File: src/rtl/ped_button_request.sv
// Pedestrian push-button front end: synchroniser, debouncer, press-edge detector and request FSM.
// Define PED_WAIT_BLINK_EN to make the WAIT lamp blink while a request is pending.
module ped_button_request #(
    parameter int unsigned TIMER_SCALE      = 16000000,
    parameter int unsigned DEBOUNCE_TICKS   = 320000,
    parameter int unsigned LOCKOUT_SECONDS  = 2,
    parameter int unsigned BLINK_HALF_TICKS = 8000000
) (
    input  logic       i_pin3_clk_16mhz,
    input  logic       i_rst,
    input  logic       i_pin2_button,
    input  logic       i_ped_served,
    output logic       o_ped_request,
    output logic       o_pin9_wait,
    output logic [7:0] o_press_count
);

    localparam int              DB_W      = $clog2(DEBOUNCE_TICKS);
    localparam logic [DB_W-1:0] DB_LAST   = DB_W'(DEBOUNCE_TICKS - 1);
    localparam logic [31:0]     LOCK_LAST = 32'(64'(LOCKOUT_SECONDS) * 64'(TIMER_SCALE) - 64'd1);

    if (DEBOUNCE_TICKS < 2 || LOCKOUT_SECONDS < 1 || BLINK_HALF_TICKS < 1) begin : g_bad_params
        $error("ped_button_request: parameter below its minimum");
    end

    typedef enum logic [1:0] {
        IDLE    = 2'd0,
        REQUEST = 2'd1,
        LOCKOUT = 2'd2
    } state_t;

    logic            sync1, sync2;
    logic            pressed_s;
    logic            db, db_q;
    logic [DB_W-1:0] db_cnt;
    logic            press_evt;

    state_t          state, state_next;
    logic [7:0]      press_count, count_next;
    logic [31:0]     lock_timer, lock_next;
    logic            req_q;

    assign pressed_s = ~sync2;
    assign press_evt = db & ~db_q;

    // NOTE: non-blocking assignments make sync1 -> sync2 a true two-stage chain.
    always_ff @(posedge i_pin3_clk_16mhz) begin
        if (i_rst) begin
            sync1  <= 1'b1;
            sync2  <= 1'b1;
            db     <= 1'b0;
            db_q   <= 1'b0;
            db_cnt <= '0;
        end else begin
            sync1 <= i_pin2_button;
            sync2 <= sync1;
            db_q  <= db;
            if (pressed_s == db) begin
                db_cnt <= '0;
            end else if (db_cnt == DB_LAST) begin
                db     <= pressed_s;
                db_cnt <= '0;
            end else begin
                db_cnt <= db_cnt + DB_W'(1);
            end
        end
    end

    // NOTE: every output of this block gets a default first, so no latch is inferred.
    always_comb begin
        state_next = state;
        count_next = press_count;
        lock_next  = lock_timer;
        case (state)
            IDLE: begin
                if (press_evt) begin
                    state_next = REQUEST;
                    if (press_count != 8'hFF) count_next = press_count + 8'd1;
                end
            end
            REQUEST: begin
                if (i_ped_served) begin
                    state_next = LOCKOUT;
                    lock_next  = '0;
                end
            end
            LOCKOUT: begin
                if (lock_timer == LOCK_LAST) begin
                    state_next = IDLE;
                    lock_next  = '0;
                end else begin
                    lock_next = lock_timer + 32'd1;
                end
            end
            default: begin
                state_next = IDLE;
                lock_next  = '0;
            end
        endcase
    end

    always_ff @(posedge i_pin3_clk_16mhz) begin
        if (i_rst) begin
            state       <= IDLE;
            press_count <= '0;
            lock_timer  <= '0;
            req_q       <= 1'b0;
        end else begin
            state       <= state_next;
            press_count <= count_next;
            lock_timer  <= lock_next;
            req_q       <= (state_next == REQUEST);
        end
    end

    assign o_ped_request = req_q;
    assign o_press_count = press_count;

`ifdef PED_WAIT_BLINK_EN
    localparam int              BL_W    = $clog2(BLINK_HALF_TICKS + 1);
    localparam logic [BL_W-1:0] BL_LAST = BL_W'(BLINK_HALF_TICKS - 1);

    logic [BL_W-1:0] blink_cnt;
    logic            wait_q;

    // Lamp starts lit on the first REQUEST cycle; the phase restarts on every entry.
    always_ff @(posedge i_pin3_clk_16mhz) begin
        if (i_rst) begin
            blink_cnt <= '0;
            wait_q    <= 1'b0;
        end else if (state_next == REQUEST && state != REQUEST) begin
            blink_cnt <= '0;
            wait_q    <= 1'b1;
        end else if (state_next == REQUEST) begin
            if (blink_cnt == BL_LAST) begin
                blink_cnt <= '0;
                wait_q    <= ~wait_q;
            end else begin
                blink_cnt <= blink_cnt + BL_W'(1);
            end
        end else begin
            blink_cnt <= '0;
            wait_q    <= 1'b0;
        end
    end

    assign o_pin9_wait = wait_q;
`else
    assign o_pin9_wait = req_q;
`endif

endmodule

File: config.mk
export PLATFORM = ihp-sg13g2
export DESIGN_NAME = ped_button_request
export DESIGN_NICKNAME = d
export VERILOG_FILES = /design/src/rtl/ped_button_request.sv
export SDC_FILE = /design/constraint.sdc
export NUM_CORES = 1
export LEC_CHECK = 0
export BUFFER_PORTS_ARGS = -buffer_cell sg13g2_buf_2
export CAP_MARGIN = 25
export CORE_MARGIN = 25
export CORE_UTILIZATION = 45
export CTS_CLUSTER_SIZE = 6
export DETAILED_ROUTE_END_ITERATION = 10
export HOLD_SLACK_MARGIN = 0.08
export PLACE_DENSITY = 0.68
export SLEW_MARGIN = 5
export SYNTH_ARGS = -nofsm -noshare
export SYNTH_HDL_FRONTEND = slang
export SYNTH_SLANG_ARGS = --single-unit
File: constraint.sdc
create_clock -name i_pin3_clk_16mhz -period 2 [get_ports i_pin3_clk_16mhz]
set_input_delay 0.2 -clock i_pin3_clk_16mhz [delete_from_list [all_inputs] [get_ports i_pin3_clk_16mhz]]
set_output_delay 0.2 -clock i_pin3_clk_16mhz [all_outputs]
set_load 0.05 [all_outputs]
==> results.txt, run 1 <==
Counting along the longest clock path gives a buffer depth of 2. The critical path in this run is classified as reg -> reg. The ratio of cells with drive above 1 in the final layout is 0.0623. For this run, design rule violations remaining after detail routing come to 0.

The post-synthesis instance total is ~400. The width of the die is around 170 microns. The launch point of the worst reg-to-reg path is lock_timer[7]. For this run, the number of Yosys warnings is 1. The routability congestion estimate from global placement is 0.503. The worst register-to-register path ends at state[1]. The cell leakage power came out at between 400 and 500 nW. The number of cells on the worst reg-to-reg path is 5. The initialized floorplan defines 31 standard-cell rows. The routed via count is 3,002.

The number of buffers inserted for hold repair after clock tree synthesis came out at 3. During placement, the flow inserted port buffers numbering 13. The flow ran to the end, but the final reports show violations. The most common cell in the synthesized netlist is sg13g2_dfrbpq_1.

The wire length of the first global-routing pass came out at roughly 17 mm. The internal reg-to-reg setup slack is between 0.2 and 0.25 ns. The number of tap instances is 0. The startpoint of the worst setup timing path is lock_timer[7].

The worst setup path is captured at a flop. The number of H-tree branching levels came out at 4. STA puts the critical path data arrival time at roughly 2.0 ns.

For this run, the leading register cell type out of synthesis is sg13g2_dfrbpq_1. The min-delay analysis places its worst path in the category reg -> reg. In this run the worst setup path terminates at state[1].

Setup violations remaining at the end of the flow were counted as 0. Static timing analysis puts the maximum clock frequency at 559 MHz. The number of global-route vias before repair is 2,972.

The tool flagged a number of max-cap violations equal to 0. The total inserted antenna cells came out at 0. The worst path in the final design needs a cycle of 1.79 ns, including I/O delays and setup. STA classifies the critical path startpoint as a flop. The total global routing track utilization is 0.0523. The die outline area came out at 28,500 sq um. The TritonCTS sink count came out at 65. In this run the vertical extent of the chip is 169 microns. Dividing the detail-routed via count by the number of cells gives 5.84. The worst clock skew is slightly above 0.007 ns. The post-synthesis register bit count came out at between 60 and 70. The worst-case vdd ir drop is slightly above 7 mV.

The later pin in the worst-skew pair is clocked with a latency of around 0.33 ns. STA puts the critical path data required time at roughly 2.2 ns. In the final design database the tool counted a little over 500 nets. The per-instance average area after synthesis is about 16 sq um.

The post-synth design cell area came out at around 6300 sq um. Once detail routing completed, the nets flagged for antenna violations numbered 0. The core footprint came out at approximately 14,000 sq um. The number of max-slew violations in the final report was 0. The post-CTS setup-driven buffer insertion count came out at 0. Of the available clock period, the critical path in the final layout requires 0.894.

Of the post-synthesis cell area, the dominant cell type holds 0.502. The tree is rooted in a sg13g2_buf_4. The total I/O pin count is 14. The count of final hold-check violations is 0.

The count of different cell masters after synthesis came out at 30. The total power per unit cell area came out at 378 nW/um^2. Dividing the detail-routed wire length by the instance count gives between 15 and 20 microns.

The total routed wirelength came out at about 10 mm. The initial antenna violation count was 0. The count of instances resized after the clock tree is built came out at 0. The max-fanout violation count came out at 1.

Of the synthesized area, sequential elements account for 0.502. The first detailed-routing pass took 4 iterations. Yosys attributes the largest share of cell area to sg13g2_dfrbpq_1 (50%), sg13g2_nor2_1 (6.2%), sg13g2_nand4_1 (4.3%). Setup repair after global routing left no endpoint under its margin. The post-layout worst setup margin is 0.212 ns. TritonCTS built the clock tree. The final setup TNS came out at 0 ns. The cell type with the largest total area after synthesis is sg13g2_dfrbpq_1. The initial core utilization came out at 0.458. By count the netlist is led by sg13g2_dfrbpq_1 (65), sg13g2_nor2_1 (54), sg13g2_nand2_1 (28), sg13g2_nand3_1 (28). The remaining global-route overflow is 0. The worst-path maximum fanout came out at 7.

At the placement stage, the worst setup path has a slack of slightly above 0.3 ns. Buffers inserted during clock tree synthesis total 17. The measured slew at the worst slew-check pin is approximately 0.44 ns. The area overhead of the layout relative to synthesis came out at 17.7%. The clock slew seen by the registers of the worst setup and hold paths is 0.03 ns. The final reports fail on max-fanout violations. The number of DRC markers in iteration 0 came out at 174. The maximum number of pins on one net before global-route repair is 17. The half-perimeter wire length after placement is about 7.6 mm.

The remaining max-slew budget at the tightest pin came out at 0.826.
==> per-layer routing <==
layer	vias to the layer above	track usage	wire, microns
Metal1	1613	-	-
Metal2	1327	0.137	5560
Metal3	59	0.0782	4350
Metal4	3	0.00111	235
Metal5	-	0	35
==> per-stage QoR <==
step                hold WS [ns]  power (W)  instances  utilization  area, sq um
global route               0.305    0.00291        514        0.540         7470
floorplan                  0.266    0.00181        463            -         6810
global placement           0.275    0.00182        479        0.502         6940
CTS                        0.293    0.00285        514        0.540         7470
detailed placement         0.280    0.00182        479        0.502         6940
finish                     0.288    0.00282        514        0.540         7470
==> power breakdown <==
| group | internal (W) | switching (W) |
|---|---|---|
| logic | 0.0000129 | 0.0000311 |
| clock network | 0.000625 | 0.000391 |
| registers | 0.00176 | 0.00000277 |
==> worst min path at each step <==
| stage | from | to | cells past startpoint |
|---|---|---|---|
| 2_1_floorplan | sync1 | sync2 | 1 |
| 3_3_place_gp | sync1 | sync2 | 1 |
| 3_5_place_dp | sync1 | sync2 | 1 |
| 4_1_cts | sync1 | sync2 | 1 |
| 5_1_grt | sync1 | sync2 | 1 |
| 6_report | sync1 | sync2 | 1 |
==> layout by cell type (no fill, tap or decap), types with 2 or more instances in the layout <==
master,instances
sg13g2_dfrbpq_1,65
sg13g2_tiehi,65
sg13g2_nor2_1,54
sg13g2_inv_1,31
sg13g2_nand3_1,28
sg13g2_nand2_1,28
sg13g2_nand4_1,25
sg13g2_a21oi_1,25
sg13g2_buf_1,23
sg13g2_o21ai_1,18
sg13g2_nor3_1,16
sg13g2_buf_8,16
sg13g2_nor4_1,15
sg13g2_xnor2_1,15
sg13g2_buf_2,13
sg13g2_xor2_1,11
sg13g2_and2_1,10
sg13g2_a21o_1,9
sg13g2_a22oi_1,9
sg13g2_nand2b_1,8
sg13g2_nor2b_1,5
sg13g2_nand3b_1,4
sg13g2_and3_1,3
sg13g2_and4_1,3
sg13g2_mux2_1,3
sg13g2_dlygate4sd3_1,3
sg13g2_or4_1,2
sg13g2_or2_1,2
==> kinds of logic (layout without fill, tap and decap cells) <==
group	Yosys count	in the layout	synth area share
and+or+nand+nor	206	206	0.294
DFF	65	65	0.502
AOI/OAI and AO/OA	62	62	0.0972
buffers and inverters	36	87	0.0369
xor gates and xnor gates	26	26	0.0595
muxes	3	3	0.00858
other	1	65	0.00114
==> state kept, by name, indices dropped and copies added (netlist names) <==
signal / cells
lock_timer: 32
db_cnt: 19
o_press_count: 8
state: 2
db: 1
db_q: 1
sync1: 1
sync2: 1
==> worst max-delay path: stages, from the launching register on <==
cell             delay [ns]
sg13g2_dfrbpq_1        0.23
sg13g2_nand4_1         0.37
sg13g2_nor4_1          0.36
sg13g2_nand4_1         0.47
sg13g2_a22oi_1         0.18
sg13g2_nor2_1          0.05
==> final cells by class <==
type | instances | area [sq um]
multi-input combinational | 297 | 2920
timing repair buffer | 39 | 334
clock buffer | 17 | 392
fill | 777 | 6370
tie | 65 | 472
sequential | 65 | 3180
clock inverter | 15 | 81.6
inverter | 16 | 87.1
No activity file was read; power rests on OpenSTA's default activity.
==> inputs of run 2 (changes only) <==
--- a/config.mk
+++ b/config.mk
@@ -7,12 +7,14 @@
 export LEC_CHECK = 0
 export BUFFER_PORTS_ARGS = -buffer_cell sg13g2_buf_2
 export CAP_MARGIN = 25
+export CELL_PAD_IN_SITES_DETAIL_PLACEMENT = 1
+export CELL_PAD_IN_SITES_GLOBAL_PLACEMENT = 2
 export CORE_MARGIN = 25
-export CORE_UTILIZATION = 45
+export CORE_UTILIZATION = 44
 export CTS_CLUSTER_SIZE = 6
 export DETAILED_ROUTE_END_ITERATION = 10
 export HOLD_SLACK_MARGIN = 0.08
-export PLACE_DENSITY = 0.68
+export PLACE_DENSITY = 0.91
 export SLEW_MARGIN = 5
 export SYNTH_ARGS = -nofsm -noshare
 export SYNTH_HDL_FRONTEND = slang
==> constraint.sdc (replaced) <==
create_clock -name i_pin3_clk_16mhz -period 2.25 [get_ports i_pin3_clk_16mhz]
set_input_delay 0.225 -clock i_pin3_clk_16mhz [delete_from_list [all_inputs] [get_ports i_pin3_clk_16mhz]]
set_output_delay 0.225 -clock i_pin3_clk_16mhz [all_outputs]
set_load 0.05 [all_outputs]
==> results.txt, run 2 (synthesized netlist as in run 1, its figures left out) <==
In this run the most critical hold path is launched from i_ped_served. The core footprint came out at 14,000 sq um (+1.2%). The number of port buffers came out at 13 (unchanged). The number of buffers created by CTS is 17 (unchanged). The later-pin clock latency in the skew report is 0.33 ns (about the same). The max capacitance violation total came out at 0 (unchanged). The master of the slowest instance on the critical path is sg13g2_nand4_1. The routed via count divided by cell count came out at 5.84 (about the same). The final setup TNS came out at 0 ns (unchanged). The residual DRC count was 0 (unchanged).

The number of cells on the worst reg-to-reg path is 5 (unchanged). The number of fill cells in the layout came to 986 (+27%). The TritonCTS sink count came out at 65 (unchanged).

The checks that failed: max-fanout violations. The minimum clock period after layout is 1.79 ns (-0.00279 ns). The die outline area came out at 28,900 sq um (+1.6%). The number of buffers on the longest clock path came to 2 (unchanged). The routed via count came out at 2,974 (-0.93%). The number of DRC markers in iteration 0 is 130 (-25%). The measured slew at the worst slew-check pin came out at 0.626 ns (+0.190 ns).

The cell leakage power came out at 389 nW (-8.7%). The initial antenna violation count is 0 (unchanged). The critical path starts at lock_timer[7]. Leaving out fill and tap cells, the most frequent cells in the layout are sg13g2_dfrbpq_1 (65), sg13g2_tiehi (65), sg13g2_nor2_1 (54), sg13g2_inv_1 (31).

The width of the die came out at 170 microns (+0.79%). The most common cell type on the critical path is sg13g2_nand4_1. The maximum clock frequency is 560 MHz (+0.16%). The number of tap instances is 0 (unchanged). Walking the worst path, the cells encountered are nand4_1 -> nor4_1 -> nand4_1 -> a22oi_1 -> nor2_1. The area overhead of the layout relative to synthesis is 17.0%. The worst slack after detailed placement is 0.538 ns (+0.236 ns).

The routability congestion estimate from global placement was 0.463 (-8.1%). The total I/O pin count is 14 (unchanged). STA classifies the critical path endpoint as a flop. The total global routing track utilization came out at 0.0580 (+0.00566).

The run finished, with violations left. The wire length of the first global-routing pass came out at 19.5 mm (+13%). The instance count along the most critical hold path came out at 3 (+2). The setup violation total in the final timing report is 0 (unchanged).

The max-fanout violation count came out at 1 (unchanged). The number of H-tree branching levels came to 4 (unchanged). The flip-flop count of the largest register, all copies and words added is 32 (unchanged).

The final-stage net count came out at 500 (-0.99%). Among cell families on the critical path, the largest total delay comes from simple AND/OR/NAND/NOR gates. Setup repair after global routing left no endpoint under its margin.

The number of nets with antenna violations after detailed routing is 0 (unchanged). Clock tree synthesis selected as its root buffer the cell sg13g2_buf_4. The portion of the clock cycle consumed by the worst path in the final layout is 0.793 (-0.101). STA classifies the critical path startpoint as a flop. The count of standard-cell rows came out at 31 (unchanged).

The number of max-slew violations in the final report is 0 (unchanged). The initial core utilization came out at 0.453 (-0.00552). The total routed wirelength came to 11.6 mm (+14%). The remaining global-route overflow was 0 (unchanged). The number of iterations in the first detailed-routing pass is 4 (unchanged). The worst clock skew came out at 0.00411 ns (-0.00305 ns). The worst-path maximum fanout is 7 (unchanged). The ratio of cells with drive above 1 in the final layout came out at 0.0629 (+0.000612). The total power per unit cell area is 339 nW/um^2 (-10%).

The half-perimeter wire length after placement is 8.52 mm (+12%). The worst register-to-register path begins at lock_timer[7]. The global routing stage identified its most utilized layer as Metal2. The post-CTS setup-driven buffer insertion count came out at 0 (unchanged).

The internal reg-to-reg setup slack came out at 0.46 ns (+0.25 ns). The floorplan die height is 170 microns (+0.79%). The maximum number of pins on one net before global-route repair is 17 (unchanged). The Metal3 track demand over resource is 0.0941 (+0.0159). The global-route Metal2 utilization came out at 0.142 (+0.00547).

The total inserted antenna cells came out at 0 (unchanged). lock_timer holds more flip-flops than any other register. The buffer and inverter count on the worst path is 0 (unchanged). The path with the worst hold slack has its endpoint at state[1]. The path class of the tightest hold or removal check is in -> reg. The count of final hold-check violations is 0 (unchanged). The capturing point of the worst reg2reg path is state[1]. The worst-case vdd ir drop is 5.44 mV (-23%). The biggest cell delay along the critical path is 0.45 ns (-0.02 ns). The clock slew seen by the registers of the worst setup and hold paths is 0.03 ns (about the same). The Metal4 demand-to-capacity share in global routing is 0.000938 (-0.000168). The number of global-route vias before repair came to 3,235 (+8.8%).

The data arrival time of the critical path came out at 2.00 ns (about the same). The share of the core filled with cells in the final layout is 0.530 (-0.00974). The required time of the critical path was 2.47 ns (+0.26 ns).

The post-layout worst setup margin came out at 0.465 ns (+0.253 ns). TritonCTS built the clock tree. The type of the worst setup path is reg -> reg. The remaining max-slew budget at the tightest pin came out at 0.750 (-0.0757).

The detailed-route wire length per cell came out at 22.9 microns (+15%).
## run 2: cell count changes in the layout (fill, tap and decap cells not counted), sizes merged
cell | before | now
dlygate4sd3 | 3 | 2
buf | 53 | 49
## run 2: how the worst max path moves through the flow
stage | endpoint | slack (ns) | cells past startpoint
6_report | state[1] | 0.46 | 5
5_1_grt | lock_timer[22] | 0.30 | 5
4_1_cts | state[1] | 0.53 | 5
3_5_place_dp | state[1] | 0.54 | 5
3_3_place_gp | lock_timer[22] | 0.66 | 5
2_1_floorplan | lock_timer[20] | 0.92 | 5
## run 2: metrics by stage
stage	power (W)	instance area [sq um]	cells	hold WS, ns
after global placement	0.00162	6910	475	0.283
after detailed placement	0.00162	6910	475	0.286
after CTS	0.00254	7420	509	0.121
after global routing	0.00260	7420	509	0.110
final	0.00252	7420	509	0.130
after floorplan	0.00161	6810	463	0.266
## run 2: power by group
group | internal (W) | total [W] | switching (W)
clock | 0.000555 | 0.000913 | 0.000357
sequential | 0.00156 | 0.00157 | 0.00000241
combinational | 0.0000105 | 0.0000386 | 0.0000280
total | 0.00213 | 0.00252 | 0.000388
## run 2: worst reg2reg max path: cells and delay by family (launching register included)
| family | cells | stage delay [ns] |
|---|---|---|
| flip-flops | 1 | 0.24 |
| AO/OA/AOI/OAI | 1 | 0.18 |
| AND/OR/NAND/NOR | 4 | 1.25 |
## run 2: final cells by class
class,instances,area [sq um],area share
Timing Repair Buffer,34,288,0.0389
Clock inverter,15,81.6,0.0110
Sequential cell,65,3180,0.429
Inverter,16,87.1,0.0117
Clock buffer,17,392,0.0528
Tie cell,65,472,0.0636
Multi-Input combinational cell,297,2920,0.393
## run 2: what timing repair did
item                                   4_1_cts  5_1_grt
gates resized for setup                      0        0
setup endpoints to repair                    0        0
endpoints found under the hold margin        3        0
hold buffers                                 2        0
## run 2: per-layer routing
metal   routed length [microns]  part of all wire  up-vias
Metal1                        -                 -     1599
Metal4                      148             0.013        0
Metal3                     5150              0.44       29
Metal2                     6340              0.54     1346
Metal5                        0                 0        -
==> inputs of run 3 (changes only) <==
--- a/config.mk
+++ b/config.mk
@@ -10,11 +10,11 @@
 export CELL_PAD_IN_SITES_DETAIL_PLACEMENT = 1
 export CELL_PAD_IN_SITES_GLOBAL_PLACEMENT = 2
 export CORE_MARGIN = 25
-export CORE_UTILIZATION = 44
+export CORE_UTILIZATION = 41
 export CTS_CLUSTER_SIZE = 6
 export DETAILED_ROUTE_END_ITERATION = 10
 export HOLD_SLACK_MARGIN = 0.08
-export PLACE_DENSITY = 0.91
+export PLACE_DENSITY = 0.86
 export SLEW_MARGIN = 5
 export SYNTH_ARGS = -nofsm -noshare
 export SYNTH_HDL_FRONTEND = slang
==> constraint.sdc (replaced) <==
create_clock -name i_pin3_clk_16mhz -period 1.7 [get_ports i_pin3_clk_16mhz]
set_input_delay 0.17 -clock i_pin3_clk_16mhz [delete_from_list [all_inputs] [get_ports i_pin3_clk_16mhz]]
set_output_delay 0.17 -clock i_pin3_clk_16mhz [all_outputs]
set_load 0.05 [all_outputs]
==> results.txt, run 3 (synthesized netlist as in run 1, its figures left out) <==
The flow ran to the end, but the final reports show violations. The final reports fail on max-fanout violations. The width of the die is 174 microns (+2.5%).

The register with the most flip-flops in the final layout is lock_timer. The max-fanout violation count is 1 (unchanged). The worst-path maximum fanout came out at 7 (unchanged).

The portion of the clock cycle consumed by the worst path in the final layout came to 0.887 (+0.0936). The half-perimeter wire length after placement came out at 8.79 mm (+3.3%). The maximum clock frequency is 663 MHz (+18%). The worst hold slack across all endpoints came out at 0.169 ns (+0.0397 ns).

The path class of the tightest hold or removal check is in -> reg. The tree is rooted in a sg13g2_buf_4. The fraction of power consumed by combinational cells is 0.016 (about the same). The total power per unit cell area is 443 nW/um^2 (+31%). Metal2 is the most crowded layer. The flip-flop count of the largest register, all copies and words added is 32 (unchanged). The count of instances resized after the clock tree is built is 0 (unchanged). The share of power burned in the clock network is 0.361 (-0.002).

The number of nets with antenna violations after detailed routing is 0 (unchanged). The routed via count divided by cell count came to 5.80 (-0.77%). The count of final hold-check violations is 0 (unchanged).

The residual DRC count came out at 0 (unchanged). The Metal4 demand-to-capacity share in global routing came out at 0 (-0.000938). The internal reg-to-reg setup slack came out at 0.19 ns (-0.27 ns). The switching power is 0.000507 W (+31%).

The final-stage net count is 511 (+2.2%). The post-layout worst setup margin came to 0.192 ns (-0.273 ns). The initial core utilization was 0.423 (-0.0295). The number of cells on the worst reg-to-reg path came out at 6 (+1). The routability congestion estimate from global placement was 0.470 (+1.5%).

The Metal3 track demand over resource is 0.0854 (-0.00870). The total I/O pin count is 14 (unchanged). The measured slew at the worst slew-check pin was 0.472 ns (-0.155 ns). The detailed-routed wire length on Metal3 is 5.11 mm (-0.78%). The global-route Metal2 utilization came to 0.138 (-0.00403). The number of iterations in the first detailed-routing pass came to 4 (unchanged). The type of the worst setup path is reg -> reg. The worst slack after detailed placement was 0.208 ns (-0.330 ns). The share of power burned in registers is 0.623 (about the same). The required time of the critical path is 1.92 ns (-0.55 ns). The maximum number of pins on one net before global-route repair is 17 (unchanged). TritonCTS built the clock tree. The switching share of total power is 0.152 (-0.00148). The type of element launching the critical path is a flop.

The later-pin clock latency in the skew report is 0.33 ns (about the same). The Metal4 routed wirelength came out at 309 microns (+110%). The floorplan die height is 174 microns (+2.5%). The number of buffers created by CTS is 17 (unchanged).

The detailed-route wire length per cell is 22.6 microns (-1.1%). The clock slew seen by the registers of the worst setup and hold paths was 0.03 ns (about the same). The library cells used most frequently in the layout, excluding fill and tap cells, are sg13g2_dfrbpq_1 (65), sg13g2_tiehi (65), sg13g2_nor2_1 (54), sg13g2_inv_1 (31). The post-CTS setup-driven buffer insertion count is 0 (unchanged).

The number of DRC markers in iteration 0 is 176 (+35%). The number of global-route vias before repair came out at 3,145 (-2.8%). In this run the worst setup path terminates at lock_timer[13]. The worst clock skew came out at 0.00348 ns (-0.000637 ns). The data arrival time of the critical path came out at 1.72 ns (-0.28 ns). The die outline area is 30,400 sq um (+5.1%). The remaining global-route overflow came out at 0 (unchanged). The ratio of cells with drive above 1 in the final layout was 0.0654 (+0.00252). The number of H-tree branching levels is 4 (unchanged). The post-route Metal2 wirelength is 6.30 mm (-0.58%).

The number of max-slew violations in the final report is 0 (unchanged). Tracing the worst setup path back leads to its startpoint at lock_timer[2]. The max capacitance violation total came out at 0 (unchanged).

The wire length of the first global-routing pass came out at 19.6 mm (+0.59%). The setup violation total in the final timing report came to 0 (unchanged). The number of port buffers is 13 (unchanged).

The remaining max-slew budget at the tightest pin is 0.812 (+0.0617). The worst-case vdd ir drop came out at 5.88 mV (+8.0%). The initial antenna violation count is 0 (unchanged). The number of tap instances came out at 0 (unchanged).

The total global routing track utilization is 0.0544 (-0.00354). In this run the critical register-to-register path is launched from lock_timer[2]. The total inserted antenna cells is 0 (unchanged). The core footprint came out at 15,000 sq um (+7.0%). The routed via count is 3,015 (+1.4%).

The internal power component is 0.00282 W (+32%). The minimum clock period after layout came out at 1.51 ns (-0.277 ns). The number of buffers on the longest clock path came out at 2 (unchanged).

The count of standard-cell rows came to 32 (+3.2%). The cell leakage power came out at 442 nW (+13%). Setup repair after global routing left no endpoint under its margin. The TritonCTS sink count came to 65 (unchanged). The worst setup path is captured at a flop. The total routed wirelength is 11.8 mm (+1.1%). The endpoint identified for the worst register-to-register timing path is lock_timer[13]. The area overhead of the layout relative to synthesis is 18.3%.

The final setup TNS came to 0 ns (unchanged).
## run 3: final cells by class
cell class / count / area, sq um
Clock buffer: 17 / 392
Inverter: 16 / 87.1
Tie cell: 65 / 472
Sequential cell: 65 / 3180
Fill cell: 1064 / 7480
Timing Repair Buffer: 45 / 372
Multi-Input combinational cell: 297 / 2920
Clock inverter: 15 / 81.6
## run 3: worst max-delay path, cell delays in order, from the launching register on
cell and delay, ns:
sg13g2_dfrbpq_1 0.23, sg13g2_nand3_1 0.22, sg13g2_buf_1 0.19, sg13g2_nor3_1 0.31
sg13g2_nand3_1 0.18, sg13g2_a21o_1 0.15, sg13g2_a21o_1 0.11
## run 3: through the flow
step	power, W	cells	instance area (sq um)	util
floorplan	0.00213	463	6810	-
detailed placement	0.00214	486	7000	0.467
finish	0.00333	520	7500	0.501
CTS	0.00336	520	7500	0.501
global route	0.00345	520	7500	0.501
global placement	0.00214	486	7000	0.467
## run 3: timing repair
item	CTS	global route
hold endpoints to repair	2	0
setup endpoints to repair	0	0
hold buffers	2	0
## run 3: power by group through the flow
stage / combinational (W) / clock (W) / sequential (W)
floorplan: 0.0000345 / 0 / 0.00209
global placement: 0.0000464 / 0 / 0.00209
detailed placement: 0.0000473 / 0 / 0.00210
CTS: 0.0000503 / 0.00124 / 0.00207
global route: 0.0000602 / 0.00132 / 0.00207
finish: 0.0000523 / 0.00120 / 0.00207
## run 3: metal layers
layer | share of wire | up-vias
Metal4 | 0.026 | 4
Metal5 | 0.0031 | -
Metal2 | 0.54 | 1343
Metal3 | 0.43 | 52
Metal1 | - | 1616
## run 3: worst min-delay path by stage
| stage | start | endpoint | slack [ns] | depth (start not counted) |
|---|---|---|---|---|
| after floorplan | sync1 | sync2 | 0.27 | 1 |
| after global placement | sync1 | sync2 | 0.28 | 1 |
| after detailed placement | sync1 | sync2 | 0.29 | 1 |
| after CTS | i_rst | lock_timer[25] | 0.15 | 3 |
| after global routing | i_rst | lock_timer[25] | 0.16 | 3 |
| final | i_rst | lock_timer[25] | 0.17 | 3 |
